<file path="src/rtl/decode_stage_if.sv">
// decode_stage_if -- handshake and bundle signals of the RV32I/M decode stage.
//   Upstream side : in_valid, in_ready, inst[31:0], in_pc[XLEN-1:0]
//   Downstream side: out_valid, out_ready, oper[6:0], rd/rs1/rs2[4:0],
//                    imm[XLEN-1:0], use_rs1, use_rs2, wr_rd, illegal,
//                    out_pc[XLEN-1:0]
// The decode stage attaches through the slave modport; the environment
// (fetch producer plus execute consumer) attaches through master.
interface decode_stage_if #(
    parameter int XLEN = 32
);
    logic            in_valid;
    logic            in_ready;
    logic [31:0]     inst;
    logic [XLEN-1:0] in_pc;
    logic            out_valid;
    logic            out_ready;
    logic [6:0]      oper;
    logic [4:0]      rd;
    logic [4:0]      rs1;
    logic [4:0]      rs2;
    logic [XLEN-1:0] imm;
    logic            use_rs1;
    logic            use_rs2;
    logic            wr_rd;
    logic            illegal;
    logic [XLEN-1:0] out_pc;

    modport slave (
        input  in_valid, inst, in_pc, out_ready,
        output in_ready, out_valid, oper, rd, rs1, rs2, imm,
               use_rs1, use_rs2, wr_rd, illegal, out_pc
    );

    modport master (
        output in_valid, inst, in_pc, out_ready,
        input  in_ready, out_valid, oper, rd, rs1, rs2, imm,
               use_rs1, use_rs2, wr_rd, illegal, out_pc
    );
endinterface

</file>
<file path="src/rtl/decode_stage.sv">
// decode_stage -- RV32I (optionally M) instruction decoder with a
// valid/ready pipeline register and an optional 2-entry skid buffer.
//   clk   : clock, all registers update on the rising edge
//   rst   : synchronous active-high reset
//   flush : drops every buffered instruction and any input accepted this cycle
//   bus   : decode_stage_if.slave -- input handshake (inst, in_pc) and
//           output handshake (decoded bundle, out_pc)
// Parameters: XLEN (32/64) datapath width of imm/pc, ENABLE_M enables the
// M-extension opcodes, SKID selects the registered-ready skid buffer.
module decode_stage #(
    parameter int XLEN     = 32,
    parameter bit ENABLE_M = 1'b0,
    parameter bit SKID     = 1'b1
) (
    input  logic                 clk,
    input  logic                 rst,
    input  logic                 flush,
    decode_stage_if.slave        bus
);
    typedef struct packed {
        logic [6:0]      oper;
        logic [4:0]      rd;
        logic [4:0]      rs1;
        logic [4:0]      rs2;
        logic [XLEN-1:0] imm;
        logic            use_rs1;
        logic            use_rs2;
        logic            wr_rd;
        logic            illegal;
        logic [XLEN-1:0] pc;
    } bundle_t;

    // EMPTY: nothing held; ONE: output register valid; FULL: output + skid valid.
    typedef enum logic [1:0] {EMPTY, ONE, FULL} state_t;

    localparam logic [6:0] OPC_LOAD     = 7'b0000011;
    localparam logic [6:0] OPC_MISC_MEM = 7'b0001111;
    localparam logic [6:0] OPC_OP_IMM   = 7'b0010011;
    localparam logic [6:0] OPC_AUIPC    = 7'b0010111;
    localparam logic [6:0] OPC_STORE    = 7'b0100011;
    localparam logic [6:0] OPC_OP       = 7'b0110011;
    localparam logic [6:0] OPC_LUI      = 7'b0110111;
    localparam logic [6:0] OPC_BRANCH   = 7'b1100011;
    localparam logic [6:0] OPC_JALR     = 7'b1100111;
    localparam logic [6:0] OPC_JAL      = 7'b1101111;
    localparam logic [6:0] OPC_SYSTEM   = 7'b1110011;

    state_t  state_q, state_d;
    bundle_t out_q, out_d, skid_q, skid_d;
    bundle_t dec;

    logic [6:0]  opcode, funct7, oper;
    logic [2:0]  funct3;
    logic [31:0] imm32;
    logic        has_rd, has_rs1, has_rs2;
    logic        in_hs, out_hs, out_valid;

    assign opcode = bus.inst[6:0];
    assign funct3 = bus.inst[14:12];
    assign funct7 = bus.inst[31:25];

    // Combinational decode. Every legal encoding sets a nonzero oper, so
    // oper == 0 afterwards marks the instruction illegal. opcode includes
    // inst[1:0], so non-32-bit encodings never match a case item.
    always_comb begin
        // NOTE: every variable gets a default before the case so no path
        // leaves it unassigned and no latch is inferred.
        oper    = 7'd0;
        imm32   = 32'd0;
        has_rd  = 1'b0;
        has_rs1 = 1'b0;
        has_rs2 = 1'b0;
        case (opcode)
            OPC_OP: begin
                {has_rd, has_rs1, has_rs2} = 3'b111;
                if (funct7 == 7'b0000000) begin
                    case (funct3)
                        3'd0: oper = 7'd1;
                        3'd1: oper = 7'd3;
                        3'd2: oper = 7'd4;
                        3'd3: oper = 7'd5;
                        3'd4: oper = 7'd6;
                        3'd5: oper = 7'd7;
                        3'd6: oper = 7'd9;
                        default: oper = 7'd10;
                    endcase
                end else if (funct7 == 7'b0100000) begin
                    if (funct3 == 3'd0)      oper = 7'd2;
                    else if (funct3 == 3'd5) oper = 7'd8;
                end else if (ENABLE_M && funct7 == 7'b0000001) begin
                    oper = 7'd42 + 7'(funct3);
                end
            end
            OPC_OP_IMM: begin
                {has_rd, has_rs1} = 2'b11;
                imm32 = {{20{bus.inst[31]}}, bus.inst[31:20]};
                case (funct3)
                    3'd0: oper = 7'd11;
                    3'd2: oper = 7'd12;
                    3'd3: oper = 7'd13;
                    3'd4: oper = 7'd14;
                    3'd6: oper = 7'd15;
                    3'd7: oper = 7'd16;
                    3'd1: if (funct7 == 7'b0000000) oper = 7'd17;
                    default: begin
                        if (funct7 == 7'b0000000)      oper = 7'd18;
                        else if (funct7 == 7'b0100000) oper = 7'd19;
                    end
                endcase
            end
            OPC_LOAD: begin
                {has_rd, has_rs1} = 2'b11;
                imm32 = {{20{bus.inst[31]}}, bus.inst[31:20]};
                case (funct3)
                    3'd0: oper = 7'd20;
                    3'd1: oper = 7'd21;
                    3'd2: oper = 7'd22;
                    3'd4: oper = 7'd23;
                    3'd5: oper = 7'd24;
                    default: ;
                endcase
            end
            OPC_STORE: begin
                {has_rs1, has_rs2} = 2'b11;
                imm32 = {{20{bus.inst[31]}}, bus.inst[31:25], bus.inst[11:7]};
                case (funct3)
                    3'd0: oper = 7'd25;
                    3'd1: oper = 7'd26;
                    3'd2: oper = 7'd27;
                    default: ;
                endcase
            end
            OPC_BRANCH: begin
                {has_rs1, has_rs2} = 2'b11;
                imm32 = {{20{bus.inst[31]}}, bus.inst[7], bus.inst[30:25],
                         bus.inst[11:8], 1'b0};
                case (funct3)
                    3'd0: oper = 7'd28;
                    3'd1: oper = 7'd29;
                    3'd4: oper = 7'd30;
                    3'd5: oper = 7'd31;
                    3'd6: oper = 7'd32;
                    3'd7: oper = 7'd33;
                    default: ;
                endcase
            end
            OPC_JAL: begin
                has_rd = 1'b1;
                imm32  = {{12{bus.inst[31]}}, bus.inst[19:12], bus.inst[20],
                          bus.inst[30:21], 1'b0};
                oper   = 7'd34;
            end
            OPC_JALR: begin
                {has_rd, has_rs1} = 2'b11;
                imm32 = {{20{bus.inst[31]}}, bus.inst[31:20]};
                if (funct3 == 3'd0) oper = 7'd35;
            end
            OPC_LUI: begin
                has_rd = 1'b1;
                imm32  = {bus.inst[31:12], 12'd0};
                oper   = 7'd36;
            end
            OPC_AUIPC: begin
                has_rd = 1'b1;
                imm32  = {bus.inst[31:12], 12'd0};
                oper   = 7'd37;
            end
            OPC_MISC_MEM: begin
                // FENCE ordering bits travel in the I-immediate; no register operands.
                imm32 = {{20{bus.inst[31]}}, bus.inst[31:20]};
                if (funct3 == 3'd0)      oper = 7'd38;
                else if (funct3 == 3'd1) oper = 7'd39;
            end
            OPC_SYSTEM: begin
                // Only the exact ECALL/EBREAK words are implemented.
                if (bus.inst == 32'h0000_0073)      oper = 7'd40;
                else if (bus.inst == 32'h0010_0073) oper = 7'd41;
            end
            default: ;
        endcase

        dec    = '0;
        dec.pc = bus.in_pc;
        if (oper == 7'd0) begin
            dec.illegal = 1'b1;
        end else begin
            dec.oper    = oper;
            dec.rd      = has_rd  ? bus.inst[11:7]  : 5'd0;
            dec.rs1     = has_rs1 ? bus.inst[19:15] : 5'd0;
            dec.rs2     = has_rs2 ? bus.inst[24:20] : 5'd0;
            dec.use_rs1 = has_rs1;
            dec.use_rs2 = has_rs2;
            dec.wr_rd   = has_rd && (bus.inst[11:7] != 5'd0);
            dec.imm     = XLEN'($signed(imm32));
        end
    end

    assign out_valid = (state_q != EMPTY);
    // With SKID the ready depends only on registered state; without it the
    // ready passes straight through from the consumer.
    assign bus.in_ready = ~rst & (SKID ? (state_q != FULL)
                                       : (bus.out_ready | ~out_valid));
    assign in_hs  = bus.in_valid & bus.in_ready;
    assign out_hs = out_valid & bus.out_ready;

    always_comb begin
        state_d = state_q;
        out_d   = out_q;
        skid_d  = skid_q;
        case (state_q)
            EMPTY: if (in_hs) begin
                out_d   = dec;
                state_d = ONE;
            end
            ONE: begin
                if (SKID && in_hs && !out_hs) begin
                    // Consumer stalled: park the new instruction behind the output.
                    skid_d  = dec;
                    state_d = FULL;
                end else if (in_hs) begin
                    out_d = dec;
                end else if (out_hs) begin
                    state_d = EMPTY;
                end
            end
            FULL: if (out_hs) begin
                out_d   = skid_q;
                state_d = ONE;
            end
            default: state_d = EMPTY;
        endcase
        // Flush overrides any handshake; stale payload is harmless once invalid.
        if (flush) state_d = EMPTY;
    end

    always_ff @(posedge clk) begin
        // NOTE: non-blocking assignments so every register samples the
        // pre-edge values regardless of statement order.
        if (rst) begin
            state_q <= EMPTY;
            // NOTE: payload registers are reset too, so outputs read as zero
            // after reset instead of X.
            out_q   <= '0;
            skid_q  <= '0;
        end else begin
            state_q <= state_d;
            out_q   <= out_d;
            skid_q  <= skid_d;
        end
    end

    assign bus.out_valid = out_valid;
    assign bus.oper      = out_q.oper;
    assign bus.rd        = out_q.rd;
    assign bus.rs1       = out_q.rs1;
    assign bus.rs2       = out_q.rs2;
    assign bus.imm       = out_q.imm;
    assign bus.use_rs1   = out_q.use_rs1;
    assign bus.use_rs2   = out_q.use_rs2;
    assign bus.wr_rd     = out_q.wr_rd;
    assign bus.illegal   = out_q.illegal;
    assign bus.out_pc    = out_q.pc;
endmodule
</file>
<file path="src/flat_wrapper.sv">
// flat-port wrapper written by rule: the top's interface ports become plain ports
module decode_stage_flat 
#(
    parameter int XLEN     = 32,
    parameter bit ENABLE_M = 1'b0,
    parameter bit SKID     = 1'b1
)
  (clk, rst, flush, bus_in_valid, bus_inst, bus_in_pc, bus_out_ready, bus_in_ready, bus_out_valid, bus_oper, bus_rd, bus_rs1, bus_rs2, bus_imm, bus_use_rs1, bus_use_rs2, bus_wr_rd, bus_illegal, bus_out_pc);
  decode_stage_if #(.XLEN(XLEN)) bus_i ();
  input  logic clk;
  input  logic rst;
  input  logic flush;
  input wire logic [$bits(bus_i.in_valid)-1:0] bus_in_valid;
  input wire logic [$bits(bus_i.inst)-1:0] bus_inst;
  input wire logic [$bits(bus_i.in_pc)-1:0] bus_in_pc;
  input wire logic [$bits(bus_i.out_ready)-1:0] bus_out_ready;
  output wire logic [$bits(bus_i.in_ready)-1:0] bus_in_ready;
  output wire logic [$bits(bus_i.out_valid)-1:0] bus_out_valid;
  output wire logic [$bits(bus_i.oper)-1:0] bus_oper;
  output wire logic [$bits(bus_i.rd)-1:0] bus_rd;
  output wire logic [$bits(bus_i.rs1)-1:0] bus_rs1;
  output wire logic [$bits(bus_i.rs2)-1:0] bus_rs2;
  output wire logic [$bits(bus_i.imm)-1:0] bus_imm;
  output wire logic [$bits(bus_i.use_rs1)-1:0] bus_use_rs1;
  output wire logic [$bits(bus_i.use_rs2)-1:0] bus_use_rs2;
  output wire logic [$bits(bus_i.wr_rd)-1:0] bus_wr_rd;
  output wire logic [$bits(bus_i.illegal)-1:0] bus_illegal;
  output wire logic [$bits(bus_i.out_pc)-1:0] bus_out_pc;
  assign bus_i.in_valid = bus_in_valid;
  assign bus_i.inst = bus_inst;
  assign bus_i.in_pc = bus_in_pc;
  assign bus_i.out_ready = bus_out_ready;
  assign bus_in_ready = bus_i.in_ready;
  assign bus_out_valid = bus_i.out_valid;
  assign bus_oper = bus_i.oper;
  assign bus_rd = bus_i.rd;
  assign bus_rs1 = bus_i.rs1;
  assign bus_rs2 = bus_i.rs2;
  assign bus_imm = bus_i.imm;
  assign bus_use_rs1 = bus_i.use_rs1;
  assign bus_use_rs2 = bus_i.use_rs2;
  assign bus_wr_rd = bus_i.wr_rd;
  assign bus_illegal = bus_i.illegal;
  assign bus_out_pc = bus_i.out_pc;
  decode_stage #(.XLEN(XLEN), .ENABLE_M(ENABLE_M), .SKID(SKID)) u_core (.clk(clk), .rst(rst), .flush(flush), .bus(bus_i));
endmodule
</file>
<file path="config.mk">
export PLATFORM = asap7
export DESIGN_NAME = decode_stage_flat
export DESIGN_NICKNAME = d
export VERILOG_FILES = /design/src/rtl/decode_stage_if.sv /design/src/rtl/decode_stage.sv /design/src/flat_wrapper.sv
export SDC_FILE = /design/constraint.sdc
export NUM_CORES = 1
export LEC_CHECK = 0
export BUFFER_PORTS_ARGS = -buffer_cell BUFx3_ASAP7_75t_R
export CAP_MARGIN = 20
export CORE_ASPECT_RATIO = 0.5
export CORE_MARGIN = 1
export CORE_UTILIZATION = 40
export CORNER = TC
export DETAILED_ROUTE_END_ITERATION = 6
export GPL_ROUTABILITY_DRIVEN = 0
export PLACE_DENSITY_LB_ADDON = 0.12
export SYNTH_ARGS = -nofsm -noshare
export SYNTH_HDL_FRONTEND = slang
export SYNTH_SLANG_ARGS = --single-unit
</file>
<file path="constraint.sdc">
# times in ps, capacitances in fF
create_clock -name clk -period 1080 [get_ports clk]
set_input_delay 216 -clock clk [delete_from_list [all_inputs] [get_ports clk]]
set_output_delay 216 -clock clk [all_outputs]
set_load 2 [all_outputs]
</file>
<file path="asap7_excerpts/config.mk">
# Some lines of asap7/config.mk
# A value set with ?= is a default, which the design's own settings replace.
export DONT_USE_CELLS          = *x1p*_ASAP7* *xp*_ASAP7*
export DONT_USE_CELLS          += SDF* ICG*
export IO_PLACER_H             ?= M4
export IO_PLACER_V             ?= M5
export MIN_ROUTING_LAYER       ?= M2
export MIN_CLK_ROUTING_LAYER   ?= M4
export MAX_ROUTING_LAYER       ?= M7
</file>
<file path="asap7_excerpts/tech.lef">
# Some lines of asap7/lef/asap7_tech_1x_201209.lef
LAYER M1
  TYPE ROUTING ;
  DIRECTION VERTICAL ;
  PITCH 0.036 ;
  WIDTH 0.018 ;
END M1
LAYER M2
  TYPE ROUTING ;
  DIRECTION HORIZONTAL ;
  WIDTH 0.018 ;
  PITCH 0.045 0.036 ;
END M2
LAYER M3
  TYPE ROUTING ;
  DIRECTION VERTICAL ;
  PITCH 0.036 ;
  WIDTH 0.018 ;
END M3
LAYER M4
  TYPE ROUTING ;
  DIRECTION HORIZONTAL ;
  PITCH 0.048 ;
  WIDTH 0.024 ;
END M4
LAYER M5
  TYPE ROUTING ;
  DIRECTION VERTICAL ;
  PITCH 0.048 ;
  WIDTH 0.024 ;
END M5
LAYER M6
  TYPE ROUTING ;
  DIRECTION HORIZONTAL ;
  PITCH 0.064 ;
  WIDTH 0.032 ;
END M6
LAYER M7
  TYPE ROUTING ;
  DIRECTION VERTICAL ;
  PITCH 0.064 ;
  WIDTH 0.032 ;
  TYPE ROUTING ;
  DIRECTION VERTICAL ;
END M7
# Some lines of asap7/lef/asap7sc7p5t_28_R_1x_220121a.lef
SITE asap7sc7p5t
  CLASS CORE ;
  SIZE 0.054 BY 0.270 ;
END asap7sc7p5t
</file>
<file path="asap7_excerpts/setRC.tcl">
# Some lines of asap7/setRC.tcl
# kohm/um and fF/um, for estimates until the routed wires are extracted.
set_layer_rc -layer M2 -resistance 4.62311E-02 -capacitance 1.84542E-01
set_layer_rc -layer M3 -resistance 3.63251E-02 -capacitance 1.53955E-01
set_layer_rc -layer M4 -resistance 2.03083E-02 -capacitance 1.89434E-01
set_layer_rc -layer M5 -resistance 1.93005E-02 -capacitance 1.71593E-01
set_layer_rc -layer M6 -resistance 1.18619E-02 -capacitance 1.76146E-01
set_layer_rc -layer M7 -resistance 1.25311E-02 -capacitance 1.47030E-01
set_wire_rc -signal -resistance 3.23151E-02 -capacitance 1.73323E-01
set_wire_rc -clock -resistance 5.13971E-02 -capacitance 1.44549E-01
</file>
<file path="asap7_excerpts/cells.lib">
/* Excerpt of the cell library that the flow read, with its values unchanged. Cells: for some kinds
   of gate, the type with the most instances after synthesis. It also covers part of the worst setup
   path after synthesis. Some of that path's arcs have their delay table, in full. Further tables
   are examples, with their first few index points only. All files have the units and conditions of
   the first. Everything else is left out. */
/* asap7/lib/NLDM/asap7sc7p5t_INVBUF_RVT_TT_nldm_220122.lib.gz */
library (asap7sc7p5t_INVBUF_RVT_TT_nldm_211120) {
  delay_model : table_lookup;
  capacitive_load_unit (1,ff);
  leakage_power_unit : "1pW";
  time_unit : "1ps";
  voltage_unit : "1V";
  nom_temperature : 25;
  nom_voltage : 0.7;
  operating_conditions (PVT_0P7V_25C) {
    process : 1;
    temperature : 25;
    voltage : 0.7;
  }
  lu_table_template (delay_template_7x7_x1) {
    variable_1 : input_net_transition;
    variable_2 : total_output_net_capacitance;
  }
  cell (BUFx12f_ASAP7_75t_R) {
    area : 0.26244;
    pin (Y) {
      direction : output;
      function : "A";
      max_capacitance : 368.64;
      timing () {
        related_pin : "A";
        timing_sense : positive_unate;
        timing_type : combinational;
        cell_fall (delay_template_7x7_x1) {
          index_1 ("5, 10, 20, 40, 80, 160, 320");
          index_2 ("5.76, 11.52, 23.04, 46.08, 92.16, 184.32, 368.64");
          values ( \
            "16.2531, 18.6136, 22.5512, 29.5339, 42.7988, 68.9533, 121.104", \
            "18.1214, 20.4883, 24.4453, 31.4325, 44.7167, 70.8636, 122.995", \
            "21.6225, 23.9807, 27.9103, 34.9016, 48.1752, 74.3416, 126.496", \
            "27.5888, 30.0249, 34.0631, 41.1239, 54.4568, 80.5981, 132.747", \
            "35.7581, 38.3931, 42.6129, 49.87, 63.2443, 89.4197, 141.538", \
            "46.9161, 49.8208, 54.4359, 61.9201, 75.4442, 101.596, 153.748", \
            "62.2664, 65.6266, 70.7808, 78.7848, 92.6449, 118.666, 170.649" \
          );
        }
      }
    }
    pin (A) {
      direction : input;
      capacitance : 2.34288;
      rise_capacitance : 2.34288;
      fall_capacitance : 2.34141;
    }
  }
  cell (BUFx2_ASAP7_75t_R) {
    area : 0.0729;
    leakage_power () {
      value : 136.426;
    }
    pin (Y) {
      direction : output;
      function : "A";
      max_capacitance : 92.16;
    }
    pin (A) {
      direction : input;
      capacitance : 0.534279;
      rise_capacitance : 0.534279;
      fall_capacitance : 0.53423;
    }
  }
  cell (INVx1_ASAP7_75t_R) {
    area : 0.04374;
    leakage_power () {
      value : 51.1588;
    }
    pin (Y) {
      direction : output;
      function : "!A";
      max_capacitance : 46.08;
    }
    pin (A) {
      direction : input;
      capacitance : 0.619928;
      rise_capacitance : 0.619928;
      fall_capacitance : 0.619647;
    }
  }
}
/* asap7/lib/NLDM/asap7sc7p5t_OA_RVT_TT_nldm_211120.lib.gz */
library (asap7sc7p5t_OA_RVT_TT_nldm_211120) {
  power_lut_template (power_template_7x7_x1) {
    variable_1 : input_transition_time;
    variable_2 : total_output_net_capacitance;
  }
  cell (OA211x2_ASAP7_75t_R) {
    area : 0.11664;
    leakage_power () {
      value : 158.446;
    }
    pin (Y) {
      direction : output;
      function : "(A1 * B * C) + (A2 * B * C)";
      max_capacitance : 92.16;
      internal_power () {
        related_pin : "C";
        when : "(!A1 * A2 * B)";
        rise_power (power_template_7x7_x1) {
          index_1 ("5, 10");
          index_2 ("1.44, 2.88");
          values ( \
            "0.182451, 0.188444", \
            "0.18054, 0.186668" \
          );
        }
      }
    }
    pin (A1) {
      direction : input;
      capacitance : 0.488092;
      rise_capacitance : 0.483123;
      fall_capacitance : 0.488092;
    }
    pin (A2) {
      direction : input;
      capacitance : 0.516908;
      rise_capacitance : 0.516651;
      fall_capacitance : 0.516908;
    }
    pin (B) {
      direction : input;
      capacitance : 0.393812;
      rise_capacitance : 0.393812;
      fall_capacitance : 0.387549;
    }
    pin (C) {
      direction : input;
      capacitance : 0.404454;
      rise_capacitance : 0.404454;
      fall_capacitance : 0.395856;
    }
  }
}
/* asap7/lib/NLDM/asap7sc7p5t_SEQ_RVT_TT_nldm_220123.lib */
library (asap7sc7p5t_SEQ_RVT_TT_nldm_220123) {
  power_lut_template (passive_power_template_7x1) {
    variable_1 : input_transition_time;
  }
  cell (DFFHQNx1_ASAP7_75t_R) {
    area : 0.2916;
    leakage_power () {
      value : 229.737;
    }
    pin (QN) {
      direction : output;
      function : "IQN";
      max_capacitance : 46.08;
    }
    pin (CLK) {
      direction : input;
      capacitance : 0.474736;
      rise_capacitance : 0.474467;
      fall_capacitance : 0.474736;
      internal_power () {
        when : "(!D * !QN)";
        fall_power (passive_power_template_7x1) {
          index_1 ("5, 10");
          values ( \
            "0.573837, 0.570405" \
          );
        }
      }
    }
    pin (D) {
      direction : input;
      capacitance : 0.558822;
      rise_capacitance : 0.558822;
      fall_capacitance : 0.555706;
    }
    ff (IQN,IQNN) {
      clocked_on : "CLK";
      next_state : "!D";
    }
  }
}
/* asap7/lib/NLDM/asap7sc7p5t_SIMPLE_RVT_TT_nldm_211120.lib.gz */
library (asap7sc7p5t_SIMPLE_RVT_TT_nldm_211120) {
  lu_table_template (delay_template_7x7_x1) {
    variable_1 : input_net_transition;
    variable_2 : total_output_net_capacitance;
  }
  cell (AND4x2_ASAP7_75t_R) {
    area : 0.11664;
    pin (Y) {
      direction : output;
      function : "(A * B * C * D)";
      max_capacitance : 92.16;
      timing () {
        related_pin : "D";
        timing_sense : positive_unate;
        timing_type : combinational;
        cell_fall (delay_template_7x7_x1) {
          index_1 ("5, 10, 20, 40, 80, 160, 320");
          index_2 ("1.44, 2.88, 5.76, 11.52, 23.04, 46.08, 92.16");
          values ( \
            "18.4164, 21.4254, 26.6338, 36.2888, 55.1602, 92.6766, 167.547", \
            "20.1994, 23.2069, 28.4141, 38.0777, 56.9438, 94.4655, 169.338", \
            "23.9478, 26.9531, 32.1482, 41.8101, 60.6811, 98.2023, 173.08", \
            "30.5664, 33.6247, 38.9605, 48.529, 67.369, 104.894, 179.895", \
            "39.774, 43.0429, 48.4891, 58.3264, 77.2436, 114.698, 189.573", \
            "52.5659, 56.1881, 61.9171, 71.821, 90.7515, 128.209, 203.101", \
            "69.0797, 73.2583, 79.5796, 89.9044, 108.76, 146.224, 221.09" \
          );
        }
      }
    }
    pin (A) {
      direction : input;
      capacitance : 0.594102;
      rise_capacitance : 0.593134;
      fall_capacitance : 0.594102;
    }
    pin (B) {
      direction : input;
      capacitance : 0.551155;
      rise_capacitance : 0.551155;
      fall_capacitance : 0.540222;
    }
    pin (C) {
      direction : input;
      capacitance : 0.548683;
      rise_capacitance : 0.548683;
      fall_capacitance : 0.536434;
    }
    pin (D) {
      direction : input;
      capacitance : 0.565816;
      rise_capacitance : 0.565816;
      fall_capacitance : 0.553128;
    }
  }
  cell (NAND2x1_ASAP7_75t_R) {
    area : 0.08748;
    leakage_power () {
      value : 91.2355;
    }
    pin (Y) {
      direction : output;
      function : "(!A) + (!B)";
      max_capacitance : 46.08;
    }
    pin (A) {
      direction : input;
      capacitance : 0.990183;
      rise_capacitance : 0.990183;
      fall_capacitance : 0.953971;
    }
    pin (B) {
      direction : input;
      capacitance : 0.990331;
      rise_capacitance : 0.988843;
      fall_capacitance : 0.990331;
    }
  }
  cell (OR4x2_ASAP7_75t_R) {
    area : 0.11664;
    pin (Y) {
      direction : output;
      function : "(A) + (B) + (C) + (D)";
      max_capacitance : 92.16;
      timing () {
        related_pin : "C";
        timing_sense : positive_unate;
        timing_type : combinational;
        cell_fall (delay_template_7x7_x1) {
          index_1 ("5, 10, 20, 40, 80, 160, 320");
          index_2 ("1.44, 2.88, 5.76, 11.52, 23.04, 46.08, 92.16");
          values ( \
            "44.7413, 49.4494, 56.8779, 68.85, 89.5231, 127.888, 203.012", \
            "45.8461, 50.5605, 57.9563, 69.9492, 90.625, 128.997, 204.112", \
            "47.8469, 52.5477, 59.9689, 71.9651, 92.6426, 131.021, 206.156", \
            "51.6938, 56.399, 63.8025, 75.8111, 96.4744, 134.856, 209.976", \
            "58.6357, 63.4985, 71.0596, 83.1604, 103.912, 142.257, 217.397", \
            "69.1344, 74.1468, 81.9923, 94.4031, 115.527, 154.261, 229.471", \
            "85.9648, 91.3487, 99.5833, 112.574, 134.022, 172.977, 248.515" \
          );
        }
      }
    }
    pin (A) {
      direction : input;
      capacitance : 0.594252;
      rise_capacitance : 0.594252;
      fall_capacitance : 0.593237;
    }
    pin (B) {
      direction : input;
      capacitance : 0.551577;
      rise_capacitance : 0.539858;
      fall_capacitance : 0.551577;
    }
    pin (C) {
      direction : input;
      capacitance : 0.548324;
      rise_capacitance : 0.536945;
      fall_capacitance : 0.548324;
    }
    pin (D) {
      direction : input;
      capacitance : 0.565738;
      rise_capacitance : 0.553435;
      fall_capacitance : 0.565738;
    }
  }
}
</file>
Use of the excerpt's cells after synthesis
- instances and area (library cell ; number ; total area (um^2)):
    DFFHQNx1 ; 180 ; 52.488
    INVx1 ; 139 ; 6.080
    NAND2x1 ; 104 ; 9.098
    BUFx2 ; 99 ; 7.217
    OA211x2 ; 86 ; 10.031
    BUFx12f ; 5 ; 1.312
    AND4x2 ; 1 ; 0.117
    OR4x2 ; 1 ; 0.117
    types not in the excerpt (26) ; 535 ; 56.775
    all cells ; 1150 ; 143.234

Worst setup path after synthesis, arc by arc
OpenSTA, ideal clock, no wires.
- path type: input to register
- arrival at the input port: 216.0 ps
- arcs (library cell ; arc ; edge in and out ; input transition (ps) ; load capacitance (fF) ; arc delay (ps) ; arrival at the output (ps)):
    OR4x1 ; D to Y ; fall to fall ; 0.0 ; 2.45 ; 44.4 ; 260.4
    OR4x2 ; C to Y ; fall to fall ; 25.9 ; 3.99 ; 56.6 ; 316.9
    OR4x1 ; C to Y ; fall to fall ; 26.5 ; 0.40 ; 38.5 ; 355.4
    OA211x2 ; C to Y ; fall to fall ; 11.8 ; 0.45 ; 36.5 ; 391.9
    AND5x1 ; C to Y ; fall to fall ; 12.2 ; 2.50 ; 29.4 ; 421.3
    AND4x2 ; D to Y ; fall to fall ; 21.0 ; 3.60 ; 28.6 ; 449.9
    BUFx12f ; A to Y ; fall to fall ; 16.2 ; 14.68 ; 23.7 ; 473.6
    BUFx12f ; A to Y ; fall to fall ; 14.3 ; 7.34 ; 20.3 ; 493.9
    OR4x1 ; B to Y ; fall to fall ; 9.6 ; 0.96 ; 36.6 ; 530.6
    AOI21x1 ; A2 to Y ; fall to rise ; 15.8 ; 0.56 ; 12.4 ; 542.9
- data arrival time: 542.9 ps
- required time: 1058.5 ps
- setup slack: 515.6 ps

==> metrics.yaml <==
multi_input_comb_area_um2: 75.44
num_vias: 10790
htreeDepth: 4
clock_latency_ps: 81
run_status: "finished, final reports clean"
drv_slew: 0
final-setup-viol-count: 0
dpl.hpwl_um: 2227
wire_per_inst_um: 2.534
worstReg2RegStart: "u_core.state_q[1]"
synthAdderAreaFrac: 0
syn-instance-count: 1150
period_needed_ps: 721.0
drive_gt1_frac: 0.3658
ys_types: 34
track_usage: 0.09405
cts_buffer_depth: 2
cts_setup_buffers: 0
min_from: "u_core.bus.imm[18]"
fillers: 1825
grt_pass1_wl_um: 5255
drcViolationCount: 0
syn_nets: 1219
clock_sinks: 180
critPathMaxFanout: 66
route.antenna.remaining_nets: 0
layout_common_cells: "180 x DFFHQNx1, 166 x BUFx3, 138 x INVx1, 104 x NAND2x1, 86 x OA211x2"
numCtsBuffers: 17
critPathArrivalTime_ps: 505
r2r-end: "u_core.bus.imm[31]"
synth.avg_cell_area_um2: 0.1246
hold_end: "u_core.bus.imm[18]"
path_clk_slew_ps: 14
grt_pass1_vias: 9809
ys_seq_area_frac: 0.3664
fin_cells: 1364
synth_comb_area_leader: "compound AO/OA/AOI/OAI gates"
cp-startpoint: "rst"
via_per_inst: 7.911
worst_pin_slew_ps: 263.6
cp-start-kind: "input port"
io_pins: 161
synth_simple_gate_area_frac: 0.2381
whs_path_depth: 1
port_buffers: 159
critPathRequiredTime_ps: 864
nets: 1297
core-area_um2: 353.6
layout_commonest_cell: "DFFHQNx1"
cts_resized: 0
dieArea_um2: 442.4
syn_to_final_growth_pct: 11.61
seq_area_um2: 52.49
ys_warn_count: 1
dr.pass1.iters: 4
ir_worst_vdd_v: 0.001454
leakage_nw: 153.6
hold_buffers: 0
rsz0062_at_grt: "no"
relSlewSlack: 0.1764
reg2regPathDepth: 8
synth_area_um2: 143.2
drtIter0Drc: 302
cts_tree: "done"
drt_wl_total_um: 3457
placementRows: 49
total_power_mw: 0.5021
fin_util: 0.4521
clockRootBuffer: "BUFx8"
fmax_mhz: 1387
antenna_cells: 0
path_class: "in -> out"
min_period_over_period: 0.6676
yosys_register_bits: 180
tns_ps: 0
hold_violations: 0
initial_core_util: 0.4050
maxCapViolations: 0
end_kind: "output pin"
r2r_slack_ps: 597
power_density_nw_per_um2: 3141
overflow: 0
grt_max_degree: 84
die_h_um: 15.38
fin_worst_skew_ps: 7.781
dp.cells: 1331
hold_path.class: "reg -> reg"
die_x_um: 28.76
synthXorXnorAreaFrac: 0.002239
synth_compound_area_frac: 0.2862
[how the worst max path moves through the flow]
stage	end	cells past startpoint
finish	bus_in_ready	4
global route	bus_in_ready	4
CTS	bus_in_ready	4
detailed placement	bus_in_ready	4
global placement	bus_in_ready	4
floorplan	u_core.skid_q[72]	10
[cells by family (layout without fill, tap and decap cells)]
group,count (synthesis),in the layout
AO/OA/AOI/OAI,348,348
XOR/XNOR,2,2
buffers and inverters,249,340
flip-flops,180,180
other,1,1
AND/OR/NAND/NOR,370,370
[power breakdown]
group	switching, mW	total (mW)	internal [mW]
registers	0.00412	0.213	0.209
clock network	0.0834	0.214	0.130
logic	0.0410	0.0753	0.0342
[metrics by stage]
step,hold slack (ps),cell area [um^2],setup slack [ps]
after detailed placement,60.39,152.4,301.3
final,61.21,159.9,359.0
after global routing,63.11,159.9,352.6
after CTS,61.54,159.5,301.5
after global placement,61.08,152.4,303.5
after floorplan,58.74,143.2,515.6
[Yosys cell counts]
cell type | number | area share
AND2x2 | 46 | 0.028
AOI221x1 | 32 | 0.046
OR4x2 | 1 | 0.00081
AND5x1 | 5 | 0.0041
AO32x1 | 4 | 0.0033
BUFx2 | 99 | 0.050
OR2x2 | 53 | 0.032
BUFx4f | 3 | 0.0024
AND4x1 | 9 | 0.0064
AO221x1 | 1 | 0.0010
INVx1 | 139 | 0.042
BUFx12f | 5 | 0.0092
NAND2x1 | 104 | 0.064
OA211x2 | 86 | 0.070
AO22x1 | 2 | 0.0018
OA21x2 | 62 | 0.044
NAND3x1 | 2 | 0.0022
OR3x1 | 68 | 0.042
AOI22x1 | 7 | 0.0071
TIELOx1 | 1 | 0.00031
OR4x1 | 59 | 0.042
NOR2x1 | 6 | 0.0037
AO21x1 | 66 | 0.040
OAI21x1 | 15 | 0.012
BUFx6f | 1 | 0.0010
XNOR2x2 | 2 | 0.0022
AOI211x1 | 3 | 0.0037
AND4x2 | 1 | 0.00081
AOI21x1 | 70 | 0.057
NOR3x1 | 3 | 0.0034
BUFx3 | 2 | 0.0012
AND3x1 | 7 | 0.0043
DFFHQNx1 | 180 | 0.37
OR5x1 | 6 | 0.0049
[worst max-delay path: stages]
cell	delay, ps
BUFx4	71
INVx2	106
AND2x2	52
BUFx3	20
[registers in the layout, indices dropped and copies added, names as in the netlist]
name and cells:
u_core.bus.rs1 5, u_core.bus.use_rs2 1, u_core.bus.rs2 5, u_core.state_q 2, u_core.bus.oper 6, u_core.bus.use_rs1 1, u_core.bus.rd 5, u_core.bus.wr_rd 1
u_core.bus.out_pc 32, u_core.bus.illegal 1, u_core.bus.imm 32, u_core.skid_q 89
[per-layer routing]
layer / up-vias / track usage / wire length [um]
M5: 0 / 0.02668 / 134
M7: - / 0 / 0
M1: 4139 / - / -
M2: 5915 / 0.2207 / 1411
M4: 145 / 0.02673 / 277
M6: 0 / 0 / 0
M3: 592 / 0.1830 / 1633
[area by class of cell]
| type | instances | share of cell area |
|---|---|---|
| inverters | 139 | 0.03812 |
| clock buffers | 27 | 0.04213 |
| clock inverters | 5 | 0.002462 |
| tie cells | 1 | 0.0002736 |
| flip-flops and latches | 180 | 0.3283 |
| multi-input cells | 720 | 0.4719 |
| well taps | 123 | 0.02243 |
| repair buffers | 169 | 0.09439 |
(Power assumes the default switching activity.)
